[src/rtl/seg16_pkg.sv]
// seg16_pkg: shared types and constants for the 16-segment scan controller
package seg16_pkg;
    typedef enum logic [2:0] {
        ST_IDLE,
        ST_FETCH,
        ST_DECODE,
        ST_DRIVE,
        ST_GHOST
    } state_e;

    localparam logic [15:0] SEG_BLANK  = 16'h0000;
    localparam logic [7:0]  CHAR_SPACE = 8'h20;

    function automatic int idx_width(input int n);
        return (n <= 2) ? 1 : $clog2(n);
    endfunction

    localparam int DEF_NUM_DIGITS = 6;
    localparam int DEF_IDX_W      = idx_width(DEF_NUM_DIGITS);
endpackage

[src/rtl/seg16_frame_buffer.sv]
// seg16_frame_buffer: per-digit character store with host write port and read-before-write read port
module seg16_frame_buffer
    import seg16_pkg::*;
#(
    parameter int NUM_DIGITS = DEF_NUM_DIGITS,
    parameter int IDX_W      = DEF_IDX_W
) (
    input  logic             clk,
    input  logic             rst_n,
    input  logic             wr_valid,
    input  logic [IDX_W-1:0] wr_addr,
    input  logic [7:0]       wr_char,
    output logic             wr_err,
    input  logic [IDX_W-1:0] rd_addr,
    output logic [7:0]       rd_char
);
    logic [7:0] mem_q [NUM_DIGITS];
    logic [7:0] mem_d [NUM_DIGITS];
    logic       wr_err_q, wr_err_d;
    logic       wr_bad;

    always_comb begin
        wr_bad   = 32'(wr_addr) >= 32'(NUM_DIGITS);
        wr_err_d = wr_valid && wr_bad;
        mem_d    = mem_q;
        if (wr_valid && !wr_bad) mem_d[wr_addr] = wr_char;
    end

    always_ff @(posedge clk) begin
        if (!rst_n) begin
            for (int i = 0; i < NUM_DIGITS; i++) mem_q[i] <= CHAR_SPACE;
            wr_err_q <= 1'b0;
        end else begin
            mem_q    <= mem_d;
            wr_err_q <= wr_err_d;
        end
    end

    // Reads the registered array, so a same-edge write is seen only afterwards
    assign rd_char = mem_q[rd_addr];
    assign wr_err  = wr_err_q;
endmodule

[src/rtl/seg16_scan_controller.sv]
// seg16_scan_controller: time-multiplexed scan of an N-digit 16-segment display through one shared decoder
module seg16_scan_controller
    import seg16_pkg::*;
#(
    parameter int NUM_DIGITS   = 6,
    parameter int CLK_DIV      = 1000,
    parameter int BLANK_CYCLES = 2,
    parameter int IDX_W        = 3
) (
    input  logic                  clk,
    input  logic                  rst_n,
    input  logic                  enable,
    input  logic                  wr_valid,
    output logic                  wr_ready,
    input  logic [IDX_W-1:0]      wr_addr,
    input  logic [7:0]            wr_char,
    output logic                  wr_err,
    output logic [7:0]            dec_char,
    input  logic [15:0]           dec_segment,
    input  logic                  dec_found,
    output logic [15:0]           seg_out,
    output logic [NUM_DIGITS-1:0] digit_en,
    output logic [NUM_DIGITS-1:0] miss_mask,
    output logic                  frame_done
);
    localparam int CNT_MAX = (CLK_DIV > BLANK_CYCLES) ? CLK_DIV : BLANK_CYCLES;
    localparam int CNT_W   = (CNT_MAX < 2) ? 1 : $clog2(CNT_MAX);
    localparam logic [CNT_W-1:0] DRIVE_LAST = CNT_W'(CLK_DIV - 1);
    localparam logic [CNT_W-1:0] GHOST_LAST = CNT_W'((BLANK_CYCLES > 0) ? BLANK_CYCLES - 1 : 0);
    localparam logic [IDX_W-1:0] IDX_LAST   = IDX_W'(NUM_DIGITS - 1);

    state_e                state_q, state_d;
    logic [IDX_W-1:0]      idx_q, idx_d;
    logic [CNT_W-1:0]      cnt_q, cnt_d;
    logic [7:0]            dec_char_q, dec_char_d;
    logic [15:0]           seg_q, seg_d;
    logic [NUM_DIGITS-1:0] digit_en_q, digit_en_d;
    logic [NUM_DIGITS-1:0] miss_q, miss_d;
    logic                  frame_done_q, frame_done_d;
    logic                  adv;
    logic [7:0]            rd_char;

    seg16_frame_buffer #(
        .NUM_DIGITS(NUM_DIGITS),
        .IDX_W     (IDX_W)
    ) u_buf (
        .clk     (clk),
        .rst_n   (rst_n),
        .wr_valid(wr_valid),
        .wr_addr (wr_addr),
        .wr_char (wr_char),
        .wr_err  (wr_err),
        .rd_addr (idx_q),
        .rd_char (rd_char)
    );

    always_comb begin
        state_d      = state_q;
        idx_d        = idx_q;
        cnt_d        = cnt_q;
        dec_char_d   = dec_char_q;
        seg_d        = seg_q;
        digit_en_d   = digit_en_q;
        miss_d       = miss_q;
        frame_done_d = 1'b0;
        adv          = 1'b0;
        if (state_q != ST_IDLE && !enable) begin
            state_d    = ST_IDLE;
            idx_d      = '0;
            cnt_d      = '0;
            seg_d      = SEG_BLANK;
            digit_en_d = '0;
        end else begin
            case (state_q)
                ST_IDLE: begin
                    state_d = enable ? ST_FETCH : ST_IDLE;
                    idx_d   = '0;
                end
                ST_FETCH: begin
                    dec_char_d = rd_char;
                    state_d    = ST_DECODE;
                end
                ST_DECODE: begin
                    seg_d         = dec_found ? dec_segment : SEG_BLANK;
                    miss_d[idx_q] = ~dec_found;
                    digit_en_d    = NUM_DIGITS'(1) << idx_q;
                    cnt_d         = '0;
                    state_d       = ST_DRIVE;
                end
                ST_DRIVE: begin
                    cnt_d = (cnt_q == DRIVE_LAST) ? '0 : cnt_q + 1'b1;
                    if (cnt_q == DRIVE_LAST) begin
                        // Blank on the way out so the next digit never sees this pattern
                        seg_d      = SEG_BLANK;
                        digit_en_d = '0;
                        state_d    = ST_GHOST;
                        adv        = (BLANK_CYCLES == 0);
                    end
                end
                ST_GHOST: begin
                    cnt_d = (cnt_q == GHOST_LAST) ? '0 : cnt_q + 1'b1;
                    adv   = (cnt_q == GHOST_LAST);
                end
                default: state_d = ST_IDLE;
            endcase
            if (adv) begin
                state_d      = ST_FETCH;
                idx_d        = (idx_q == IDX_LAST) ? '0 : idx_q + 1'b1;
                frame_done_d = (idx_q == IDX_LAST);
            end
        end
    end

    always_ff @(posedge clk) begin
        if (!rst_n) begin
            state_q      <= ST_IDLE;
            idx_q        <= '0;
            cnt_q        <= '0;
            dec_char_q   <= CHAR_SPACE;
            seg_q        <= SEG_BLANK;
            digit_en_q   <= '0;
            miss_q       <= '0;
            frame_done_q <= 1'b0;
        end else begin
            state_q      <= state_d;
            idx_q        <= idx_d;
            cnt_q        <= cnt_d;
            dec_char_q   <= dec_char_d;
            seg_q        <= seg_d;
            digit_en_q   <= digit_en_d;
            miss_q       <= miss_d;
            frame_done_q <= frame_done_d;
        end
    end

    assign wr_ready   = 1'b1;
    assign dec_char   = dec_char_q;
    assign seg_out    = seg_q;
    assign digit_en   = digit_en_q;
    assign miss_mask  = miss_q;
    assign frame_done = frame_done_q;
endmodule

[config.mk]
export PLATFORM = asap7
export DESIGN_NAME = seg16_scan_controller
export DESIGN_NICKNAME = d
export VERILOG_FILES = /design/src/rtl/seg16_pkg.sv /design/src/rtl/seg16_frame_buffer.sv /design/src/rtl/seg16_scan_controller.sv
export SDC_FILE = /design/constraint.sdc
export NUM_CORES = 1
export LEC_CHECK = 0
export BUFFER_PORTS_ARGS = -buffer_cell BUFx2_ASAP7_75t_R
export CORE_ASPECT_RATIO = 2
export CORE_MARGIN = 1
export CORE_UTILIZATION = 34
export CORNER = TC
export CTS_BUF_LIST = BUFx8_ASAP7_75t_R
export CTS_CLUSTER_SIZE = 28
export DETAILED_ROUTE_END_ITERATION = 10
export MAX_ROUTING_LAYER = M5
export PLACE_DENSITY_LB_ADDON = 0.12
export SYNTH_ARGS = -nofsm -noshare
export SYNTH_HDL_FRONTEND = slang
export SYNTH_SLANG_ARGS = --single-unit
[constraint.sdc]
# times in ps, capacitances in fF
create_clock -name clk -period 546 [get_ports clk]
set_input_delay 27.3 -clock clk [delete_from_list [all_inputs] [get_ports clk]]
set_output_delay 27.3 -clock clk [all_outputs]
set_load 10 [all_outputs]
After elaboration in Yosys (flattened, before gate mapping):

Index checks and enable logic that the tools add are counted.

* register bits after elaboration: 102
* output and inout port bits: 39

* $add $sub $neg: 2
* $lt $le $gt $ge: 6
* eq/ne operators: 10
* shift-type cells: 1
* multiplexer cells: 26
* bitwise gates (word level): 7
* reduce and logical (&&, ||, !) cells: 20

Operator list (count)
* bitwise mux 48 bit: 1
* 2-to-1 mux 16 bit: 2
* one-hot mux 16 bit (2 select lines): 1
* one-hot mux 10 bit (3 select lines): 1
* binary-select mux 8 bit (select 3 bit): 1
* demux 8 bit (select 3 bit): 1
* 2-to-1 mux 8 bit: 3
* 2-to-1 mux 10 bit: 2
* one-hot mux 3 bit (5 select lines): 1
* 2-to-1 mux 3 bit: 4
* one-hot mux 6 bit (2 select lines): 1
* adder 10 x 1 -> 10 bit, second input constant: 1
* equality test 10 x 1 -> 1 bit, second input constant: 1
* equality test 10 bit, second input constant: 1
* AND reduction 2 bit: 5
* greater-or-equal comparator 4 bit, second input constant: 2
* NOT 3 -> 4 bit: 2
* bitwise mux 6 bit: 1
* equality test 3 x 2 -> 1 bit, second input constant: 2
* equality test 3 bit, second input constant: 2
* 2-to-1 mux 6 bit: 1
* nonzero test 3 bit: 2
* OR reduction 3 bit: 2
* << shifter 1 x 3 -> 6 bit, first input constant: 1
* 16 further kinds: 31

Longest topological paths before layout:

Gate-level depths: netlist of the first run.

* word-level depth: 6
* depth in mapped cells: 8

Cells and area by module:

Synthesis of the first run repeated with hierarchy kept, for this count alone.

* cells, all modules: 560
* area, all modules: 71.486 um^2

Modules (own cells, without submodules)
* seg16_scan_controller: times used 1, cells an instance 290, area each 36.158 um^2, sequential area each 15.455 um^2
* seg16_frame_buffer: times used 1, cells an instance 270, area each 35.327 um^2, sequential area each 14.288 um^2

Least setup slack after synthesis of the first run:

OpenSTA, ideal clock, no wires.

* kind: flip-flop to flip-flop
* from: reg cnt_q[6]
* to: reg seg_q[10], in the netlist seg_out[10]
* setup time: 15.5 ps
* arrival time: 269.5 ps
* data required time: 530.5 ps
* slack: 261.0 ps
* cell stages (with the launch flop): 7
* period minus slack after synthesis: 285.0 ps
* cell sequence: DFFHQNx1 OR3x1 OR5x1 AOI21x1 BUFx6f AND3x1 OR2x2

* word-level cells in the longest chain between the ends: 3

RTL lines
* start, declared: line seg16_scan_controller.sv:34 `logic [CNT_W-1:0] cnt_q, cnt_d;`
* start signal, assigned: line seg16_scan_controller.sv:127 `cnt_q <= cnt_d;`
* equality test 10 bit: line seg16_scan_controller.sv:92 `if (cnt_q == DRIVE_LAST) begin`
* inequality test 2 bit (no line)
* AND reduction 2 bit (no line)
* end signal, assigned: line seg16_scan_controller.sv:129 `seg_q <= seg_d;`
* end, declared: line seg16_scan_controller.sv:36 `logic [15:0] seg_q, seg_d;`

Every way passes these cells.
A chain may end at the register's enable or synchronous reset.

Worst setup path in the final report of the first run:

* from: reg state_q[0]
* to: reg seg_q[9], in the netlist seg_out[9]

* word-level cells in the longest chain between the ends: 3

RTL lines
* start, declared: line seg16_scan_controller.sv:32 `state_e state_q, state_d;`
* start signal, assigned: line seg16_scan_controller.sv:125 `state_q <= state_d;`
* equality test 3 x 2 -> 1 bit or nonzero test 3 bit (tied branches): line seg16_scan_controller.sv:74, seg16_scan_controller.sv:67
* inequality test 2 bit (no line), or another cell as far along
* AND reduction 2 bit (no line) or OR reduction 2 bit (tied branches)

Several ways; a longest one is shown, not always the timed one.

==> impl_results.md, run 1 <==
- Status: finished, final reports clean
- Final TNS setup: 0 ps
- RSZ-0062 raised after global routing: no
- Fin. Hold Viols: 0
- Largest net degree at the start of global routing: 54
- Average instance area after synthesis: 0.133 µm²
- WL final: 1.52 mm
- Post-CTS setup buffers: 0
- Die height: 21.9 µm
- Final setup margin: 200 ps
- Total Die Area: 262 µm²
- Gr usage total: 0.0950
- Gpl congestion: 0.566
- Sequential share of the synthesized area: 0.441
- Worst VDD drop: ~1600 µV
- Vias in the first global route: 4,382
- Post-Place Setup Slack: 202 ps
- Max-slew violation count: 0
- Max Clock Skew: between 3 and 4 ps
- Die Width: around 12 µm
- Layout Nets: between 500 and 600
- Placeable Area: 196 µm²
- Slew @ Worst Pin: 162 ps
- CTS tree: built
- Congestion Overflow GR: 0
- Boundary Pins: 71
- Endpoints failing setup: 0
- Root buf cell: BUFx8
- ANT cells: 0
- Drt first-iter violations: 125
- Cell area power density: around 5800 nW/µm²
- Cell area after layout: 75.7 µm²
- Worst skew pair latency: 56 ps
- IO buf count: between 60 and 70
- First-pass GRT wire length: around 2.4 mm
- Distinct cells, synth: 30
- # DRC: 0
- Post-synthesis register bit count: 102
- Post-CTS sizing: 0
- Crit end category: flop
- TritonRoute pass-1 iters: 4
- Mapped Cells: between 500 and 600
- CTS max path bufs: 2
- Wire per inst: 2.18 µm
- Detailed-route vias per instance: between 6 and 7
- Static Leak: 69.3 nW
- Vias: 4,617
- Worst rel slew slack: 0.494
- CTS H-tree depth: 3
- Setup crit start: state_q[0]
- Netlist Area Pre-Place: 67.5 µm²
- Starting Density: 0.345
- Max-Cap Viols: 0
- Area after DPL: 73.6 µm²
- Max Fclk: 2.89 GHz
- Worst Path Arrival: 391 ps
- Mapped Nets: 539
- Critical path fanouts, max: 25
- Hold-fix buffers, CTS: 2
- YS warnings: 1
- Layout cell share with drive strength beyond 1: 0.377
- Most frequent cells in the layout: DFFHQNx1 (102), BUFx2 (71), NAND2x1 (62)
- Startpoint types: flop
- HP Class: input pin to flop
- Clock Pin Slew Worst Setup and Hold Paths: 18 ps
- Period utilization: 0.633
- Layout area overhead: 12.1%
- Hold path start: dec_segment[0]
- Dpl hpwl: 1.11 mm
- Setup CP Type: flop to flop
- Worst R2R Start: state_q[0]
- Post-route ant nets: 0
- Req. time, crit path: just under 600 ps
- Row count: 73
- CTS Buf Count: 9
- Commonest non-fill, non-tap cell in the layout: DFFHQNx1
- Clk sinks: slightly above 100
- Fin crit period: 346 ps
- WHS: 6.73 ps
[sequential cells by signal, summed over array words and instances, names as in the netlist]
| signal | flops |
|---|---|
| u_buf.mem_q | 48 |
| idx_q | 3 |
| frame_done | 1 |
| miss_mask | 6 |
| cnt_q | 10 |
| seg_out | 16 |
| u_buf.wr_err | 1 |
| state_q | 3 |
| digit_en | 6 |
| dec_char | 8 |
[cell usage after synthesis]
cell type / instances / area share
AND2x2: 12 / 0.016
AND5x1: 1 / 0.0017
AO32x1: 1 / 0.0017
XOR2x2: 3 / 0.0071
OR3x1: 16 / 0.021
AND3x1: 48 / 0.062
AO21x1: 16 / 0.021
OA22x2: 6 / 0.013
OA222x2: 5 / 0.013
AO21x2: 1 / 0.0015
INVx1: 51 / 0.033
NOR3x1: 2 / 0.0048
OA21x2: 7 / 0.011
AOI211x1: 4 / 0.010
OR5x1: 2 / 0.0035
OR2x2: 31 / 0.040
DFFHQNx1: 102 / 0.44
TIEHIx1: 1 / 0.00065
AOI21x1: 6 / 0.010
AND4x1: 6 / 0.0091
OR4x1: 7 / 0.011
NAND2x1: 62 / 0.080
OAI21x1: 7 / 0.012
OA211x2: 59 / 0.10
AOI22x1: 1 / 0.0022
OAI22x1: 9 / 0.019
BUFx2: 33 / 0.036
BUFx6f: 6 / 0.013
NAND3x1: 1 / 0.0024
NAND2x2: 1 / 0.0022
[path summary, 6_finish.rpt]
| path | slack (ps) | cells past startpoint | endpoint |
|---|---|---|---|
| hold / removal | 7 | 3 | seg_out[0] |
| setup / recovery | 200 | 5 | seg_out[9] |
| setup reg to reg | 200 | 5 | seg_out[9] |
| hold reg to reg | 53 | 1 | digit_en[1] |
[per-stage QoR]
| step | util | power (mW) | cells |
|---|---|---|---|
| global placement | 0.376 | 0.311 | 684 |
| finish | 0.387 | 0.439 | 700 |
| detailed placement | 0.376 | 0.311 | 684 |
| global route | 0.387 | 0.450 | 700 |
| floorplan | - | 0.301 | 507 |
| CTS | 0.387 | 0.441 | 700 |
[area by class of cell]
type | count | area (µm²)
tie cells | 1 | 0.0437
fillers | 949 | 120
repair buffers | 72 | 5.26
inverters | 51 | 2.23
flip-flops and latches | 102 | 29.7
well taps | 146 | 4.26
clock inverters | 4 | 0.204
multi-input cells | 314 | 32.2
clock buffers | 10 | 1.75
[power by group]
group          switching, mW  internal [mW]
Combinational         0.0417         0.0226
Sequential           0.00551          0.233
Clock                 0.0722         0.0640
[layer usage]
layer | wire [µm] | share of wire | global-route usage | vias up
M1 | - | - | - | 1838
M2 | 541 | 0.35 | 0.145 | 2543
M3 | 844 | 0.55 | 0.162 | 194
M4 | 94 | 0.062 | 0.0214 | 42
M5 | 43 | 0.028 | 0.0233 | 0
M6 | 0 | 0 | - | 0
M7 | 0 | 0 | - | -
[critical path: stages, from the launching register on]
cell,delay [ps]
DFFHQNx1,82
AND3x1,57
OA21x2,70
OA211x2,66
AND3x1,31
OR2x2,20
[cells by family after synthesis]
kind of cell / after synthesis / share of synthesized area
AO/OA/AOI/OAI: 122 / 0.217
XOR/XNOR: 3 / 0.00713
buffers and inverters: 90 / 0.0816
flip-flops: 102 / 0.441
other: 1 / 0.000648
AND/OR/NAND/NOR: 189 / 0.253
(Power assumes the default switching activity.)
==> run 2, diff against run 1 <==
==> constraint.sdc (replaced) <==
# times in ps, capacitances in fF
create_clock -name clk -period 310 [get_ports clk]
set_input_delay 15.5 -clock clk [delete_from_list [all_inputs] [get_ports clk]]
set_output_delay 15.5 -clock clk [all_outputs]
set_load 10 [all_outputs]
==> impl_results.md, run 2 (synthesis results as in run 1) <==
- IO buf count: 69 (unchanged)
- Fin. Hold Viols: 0 (unchanged)
- Die Width: 12.0 µm (unchanged)
- Cell area power density: 10,200 nW/µm² (+76%)
- Worst rel slew slack: 0.492 (-0.00115)
- Most frequent cells in the layout: DFFHQNx1 (102), BUFx2 (98), NAND2x1 (62)
- FILL cells: 1,002 (+5.6%)
- Endpoints failing setup: 0 (unchanged)
- Worst VDD drop: 2920 µV (+81%)
- Req. time, crit path: 354 ps (-236 ps)
- Congestion Overflow GR: 0 (unchanged)
- Fin crit period: 294 ps (-51.2 ps)
- Layout area overhead: 17.4%
- Max-Cap Viols: 0 (unchanged)
- Root buf cell: BUFx8
- Vias in the first global route: 4,756 (+8.5%)
- Die height: 21.9 µm (unchanged)
- Commonest non-fill, non-tap cell in the layout: DFFHQNx1
- Starting Density: 0.345 (unchanged)
- Crit end category: flop
- Period utilization: 0.950 (+0.317)
- Max Fclk: 3.40 GHz (+17%)
- CTS tree: built
- Drt first-iter violations: 71 (-43%)
- Gpl congestion: 0.589 (+4.2%)
- Placeable Area: 196 µm² (unchanged)
- Slew @ Worst Pin: 162 ps (+0.368 ps)
- Clock Pin Slew Worst Setup and Hold Paths: 21 ps (+2 ps)
- Gr usage total: 0.0959 (+0.000853)
- Worst skew pair latency: 56 ps (about the same)
- RSZ-0062 raised after global routing: no
- Share of total power in the clock network: 0.328 (+0.018)
- Clk sinks: 102 (unchanged)
- Worst Path Arrival: 339 ps (-52 ps)
- Largest net degree at the start of global routing: 36 (-33%)
- Register area: 29.7 µm² (unchanged)
- WL final: 1.54 mm (+0.98%)
- CTS H-tree depth: 3 (unchanged)
- Detailed-route vias per instance: 6.43 (-2.5%)
- Overall Power: 0.810 mW (+85%)
- Sw Ratio: 0.276 (+0.00437)
- Row count: 73 (unchanged)
- Layout Nets: 624 (+7.0%)
- CTS Buf Count: 9 (unchanged)
- Multi-input gate area: 32.2 µm² (unchanged)
- Max Clock Skew: 4.09 ps (+0.641 ps)
- Largest register by flop count: u_buf.mem_q
- Pint: 0.586 mW (+83%)
- Status: finished, final reports clean
- Gate power share: 0.155 (+0.008)
- Static Leak: 74.0 nW (+6.8%)
- First-pass GRT wire length: 2.41 mm (+2.4%)
- Wire per inst: 2.07 µm (-4.9%)
- Startpoint types: flop
- # DRC: 0 (unchanged)
- Sequential share of power: 0.517 (-0.026)
- Critical path fanouts, max: 16 (-36%)
- CTS max path bufs: 2 (unchanged)
- Dpl hpwl: 1.12 mm (+1.4%)
- Max-slew violation count: 0 (unchanged)
- Total Die Area: 262 µm² (unchanged)
- Cell area after layout: 79.3 µm² (+4.7%)
- Max reg flops: 48 (unchanged)
- Final TNS setup: 0 ps (unchanged)
- TritonRoute pass-1 iters: 3 (-1)
- Post-CTS setup buffers: 0 (unchanged)
- Layout cell share with drive strength beyond 1: 0.425 (+0.0482)
- Setup CP Type: flop to flop
- Vias: 4,779 (+3.5%)
- Area after DPL: 74.8 µm² (+1.7%)
- Boundary Pins: 71 (unchanged)
- Post-route ant nets: 0 (unchanged)
- ANT cells: 0 (unchanged)
- Switch Pwr: 0.224 mW (+88%)
- HP Class: input pin to flop
==> run 2: critical path, stage by stage, from the launching register on <==
cell and delay (ps):
DFFHQNx1 65, OR3x1 45, OR5x1 65, AOI21x1 18, BUFx3 35, AND3x1 31
OR2x2 19
==> run 2: path summary, 6_finish.rpt <==
path,from,to,slack (ps),depth (start not counted)
worst max register to register,cnt_q[7],seg_out[8],16,6
worst max-delay path,cnt_q[7],seg_out[8],16,6
worst min-delay path,dec_found,miss_mask[3],6,3
worst min register to register,digit_en[3],digit_en[3],55,1
==> run 2: area by class of cell <==
cell class                      count  area share
Timing Repair Buffer              113       0.107
Clock inverter                      5     0.00497
Multi-Input combinational cell    314       0.406
Tap cell                          146      0.0537
Sequential cell                   102       0.375
Clock buffer                       11      0.0243
Inverter                           51      0.0281
Tie cell                            1    0.000552
==> run 2: per-stage QoR <==
stage | setup WS, ps | util | std cells | hold WS, ps
2_1_floorplan | 25.0 | - | 507 | 17.6
3_3_place_gp | 23.4 | 0.382 | 698 | 41.3
3_5_place_dp | 20.4 | 0.382 | 698 | 41.4
4_1_cts | 16.1 | 0.405 | 743 | 2.55
5_1_grt | 7.07 | 0.405 | 743 | 4.13
6_report | 15.5 | 0.405 | 743 | 5.90
==> run 2: timing repair <==
item                                    in CTS  in global routing
hold buffers                                29                  0
hold endpoints to repair                    61                  0
resized for setup                            0                  0
endpoints found under the setup margin       0                  0
==> run 2: power groups by stage <==
stage,Sequential [mW],Clock (mW),Combinational [mW]
after floorplan,0.432,0,0.0983
after global placement,0.434,0,0.120
after detailed placement,0.434,0,0.120
after CTS,0.419,0.270,0.127
after global routing,0.419,0.281,0.132
final,0.418,0.266,0.126
==> run 2: layer usage <==
layer / share of wire / GRT usage / wire (µm)
M5: 0.028 / 0.0227 / 43
M3: 0.55 / 0.170 / 854
M2: 0.36 / 0.141 / 552
M7: 0 / - / 0
M6: 0 / - / 0
M4: 0.057 / 0.0196 / 88
==> run 3, diff against run 2 <==
--- a/config.mk
+++ b/config.mk
@@ -8,7 +8,7 @@
 export BUFFER_PORTS_ARGS = -buffer_cell BUFx2_ASAP7_75t_R
 export CORE_ASPECT_RATIO = 2
 export CORE_MARGIN = 1
-export CORE_UTILIZATION = 34
+export CORE_UTILIZATION = 33
 export CORNER = TC
 export CTS_BUF_LIST = BUFx8_ASAP7_75t_R
 export CTS_CLUSTER_SIZE = 28
==> constraint.sdc (replaced) <==
# times in ps, capacitances in fF
create_clock -name clk -period 380 [get_ports clk]
set_input_delay 19 -clock clk [delete_from_list [all_inputs] [get_ports clk]]
set_output_delay 19 -clock clk [all_outputs]
set_load 10 [all_outputs]
==> impl_results.md, run 3 (synthesis results as in run 1) <==
- Status: finished, final reports clean
- Clock Pin Slew Worst Setup and Hold Paths: 20 ps (about the same)
- RSZ-0062 raised after global routing: no
- Drt first-iter violations: 82 (+15%)
- Gr usage total: 0.0939 (-0.00202)
- Vias: 4,762 (-0.36%)
- Wire per inst: 2.15 µm (+3.8%)
- Period utilization: 0.827 (-0.123)
- Layout area overhead: 15.2%
- IO buf count: 69 (unchanged)
- Placeable Area: 201 µm² (+2.5%)
- Die height: 22.2 µm (+1.4%)
- Total Die Area: 269 µm² (+2.6%)
- # DRC: 0 (unchanged)
- ANT cells: 0 (unchanged)
- Startpoint types: flop
- Worst skew pair latency: 57 ps (about the same)
- Slew @ Worst Pin: 168 ps (+5.18 ps)
- Row count: 74 (+1.4%)
- Setup CP Type: flop to flop
- Fin crit period: 314 ps (+19.9 ps)
- Layout Nets: 608 (-2.6%)
- Congestion Overflow GR: 0 (unchanged)
- Post-route ant nets: 0 (unchanged)
- Worst VDD drop: 2540 µV (-13%)
- CTS H-tree depth: 3 (unchanged)
- CTS Buf Count: 9 (unchanged)
- Largest register by flop count: u_buf.mem_q
- Critical Path, Cell by Cell: AND3x1 > OA21x2 > OA211x2 > AND3x1 > OR2x2
- Die Width: 12.1 µm (+1.3%)
- Endpoints failing setup: 0 (unchanged)
- Busiest grt layer: M3
- Max Clock Skew: 3.89 ps (-0.195 ps)
- Share of total power in the clock network: 0.315 (-0.013)
- GRT M4 Usage: 0.0184 (-0.00127)
- Dpl hpwl: 1.12 mm (-0.50%)
- First-pass GRT wire length: 2.40 mm (-0.33%)
- Critical path fanouts, max: 16 (unchanged)
- Max-Cap Viols: 0 (unchanged)
- Sw Ratio: 0.284 (+0.00777)
- Fin. Hold Viols: 0 (unchanged)
- Worst Path Arrival: 360 ps (+21 ps)
- Static Leak: 71.4 nW (-3.5%)
- CTS max path bufs: 2 (unchanged)
- WHS: 1.84 ps (-4.06 ps)
- Worst rel slew slack: 0.476 (-0.0162)
- Most frequent cells in the layout: DFFHQNx1 (102), BUFx2 (93), NAND2x1 (62)
- M3 Usage GRT: 0.164 (-0.00573)
- TritonRoute pass-1 iters: 4 (+1)
- Post-CTS sizing: 0 (unchanged)
- Final TNS setup: 0 ps (unchanged)
- Max Fclk: 3.18 GHz (-6.3%)
- Req. time, crit path: 425 ps (+71 ps)
- Boundary Pins: 71 (unchanged)
- Detailed-route vias per instance: 6.53 (+1.6%)
- Cell area power density: 8230 nW/µm² (-19%)
- Largest net degree at the start of global routing: 53 (+47%)
- Root buf cell: BUFx8
- WL final: 1.57 mm (+1.8%)
- CP max-delay cell: DFFHQNx1
- Starting Density: 0.336 (-0.00831)
- Vias in the first global route: 4,512 (-5.1%)
- Max reg flops: 48 (unchanged)
- Crit end category: flop
- Most used cell, CP: AND3x1
- HP Class: input pin to flop
- CP max stage delay: 83 ps (+18 ps)
- Layout cell share with drive strength beyond 1: 0.406 (-0.0193)
- Clk sinks: 102 (unchanged)
- Max-slew violation count: 0 (unchanged)
- Gate power share: 0.151 (-0.004)
- Switch Pwr: 0.182 mW (-19%)
- Pint: 0.458 mW (-22%)
- Commonest non-fill, non-tap cell in the layout: DFFHQNx1
- Gpl congestion: 0.566 (-4.0%)
- Hold-fix buffers, CTS: 22 (-24%)
- M2 usage: 0.141 (about the same)
- CTS tree: built
- Sequential share of power: 0.534 (+0.017)
- Post-CTS setup buffers: 0 (unchanged)
-- run 3: path summary, 6_finish.rpt --
check | start | to | slack (ps) | cells past startpoint
worst max register to register | state_q[0] | seg_out[13] | 66 | 5
worst max-delay path | state_q[0] | seg_out[13] | 66 | 5
worst min register to register | digit_en[2] | digit_en[2] | 54 | 1
worst min-delay path | wr_char[4] | u_buf.mem_q[4] | 2 | 2
-- run 3: layer usage --
metal | share of wire | wire length [µm] | up-vias
M4 | 0.056 | 88 | 39
M1 | - | - | 1890
M5 | 0.029 | 45 | 0
M2 | 0.37 | 574 | 2612
M3 | 0.55 | 858 | 221
M6 | 0 | 0 | 0
M7 | 0 | 0 | -
-- run 3: power groups by stage --
| stage | Sequential (mW) | Clock (mW) | Combinational, mW |
|---|---|---|---|
| floorplan | 0.352 | 0 | 0.0802 |
| detailed placement | 0.354 | 0 | 0.0932 |
| finish | 0.342 | 0.201 | 0.0966 |
| CTS | 0.342 | 0.204 | 0.0972 |
| global route | 0.342 | 0.213 | 0.102 |
| global placement | 0.354 | 0 | 0.0930 |
-- run 3: through the flow --
step | setup slack (ps) | std cells | util | power, mW | cell area, µm²
2_1_floorplan | 95.0 | 507 | - | 0.433 | 67.5
3_3_place_gp | 70.5 | 689 | 0.368 | 0.447 | 73.9
3_5_place_dp | 67.5 | 689 | 0.368 | 0.447 | 73.9
4_1_cts | 67.0 | 727 | 0.387 | 0.644 | 77.6
5_1_grt | 54.9 | 729 | 0.387 | 0.657 | 77.8
6_report | 65.6 | 729 | 0.387 | 0.640 | 77.8
-- run 3: layout make-up --
class	count	area (µm²)
clock inverters	7	0.510
well taps	148	4.32
clock buffers	9	1.57
tie cells	1	0.0437
multi-input cells	314	32.2
inverters	51	2.23
repair buffers	97	7.13
flip-flops and latches	102	29.7
fillers	991	123
-- run 3: critical path, delay by kind of cell, from the launching register on --
kind	cells	cell delay, ps
simple gates	3	110
compound gates	2	105
flops	1	83
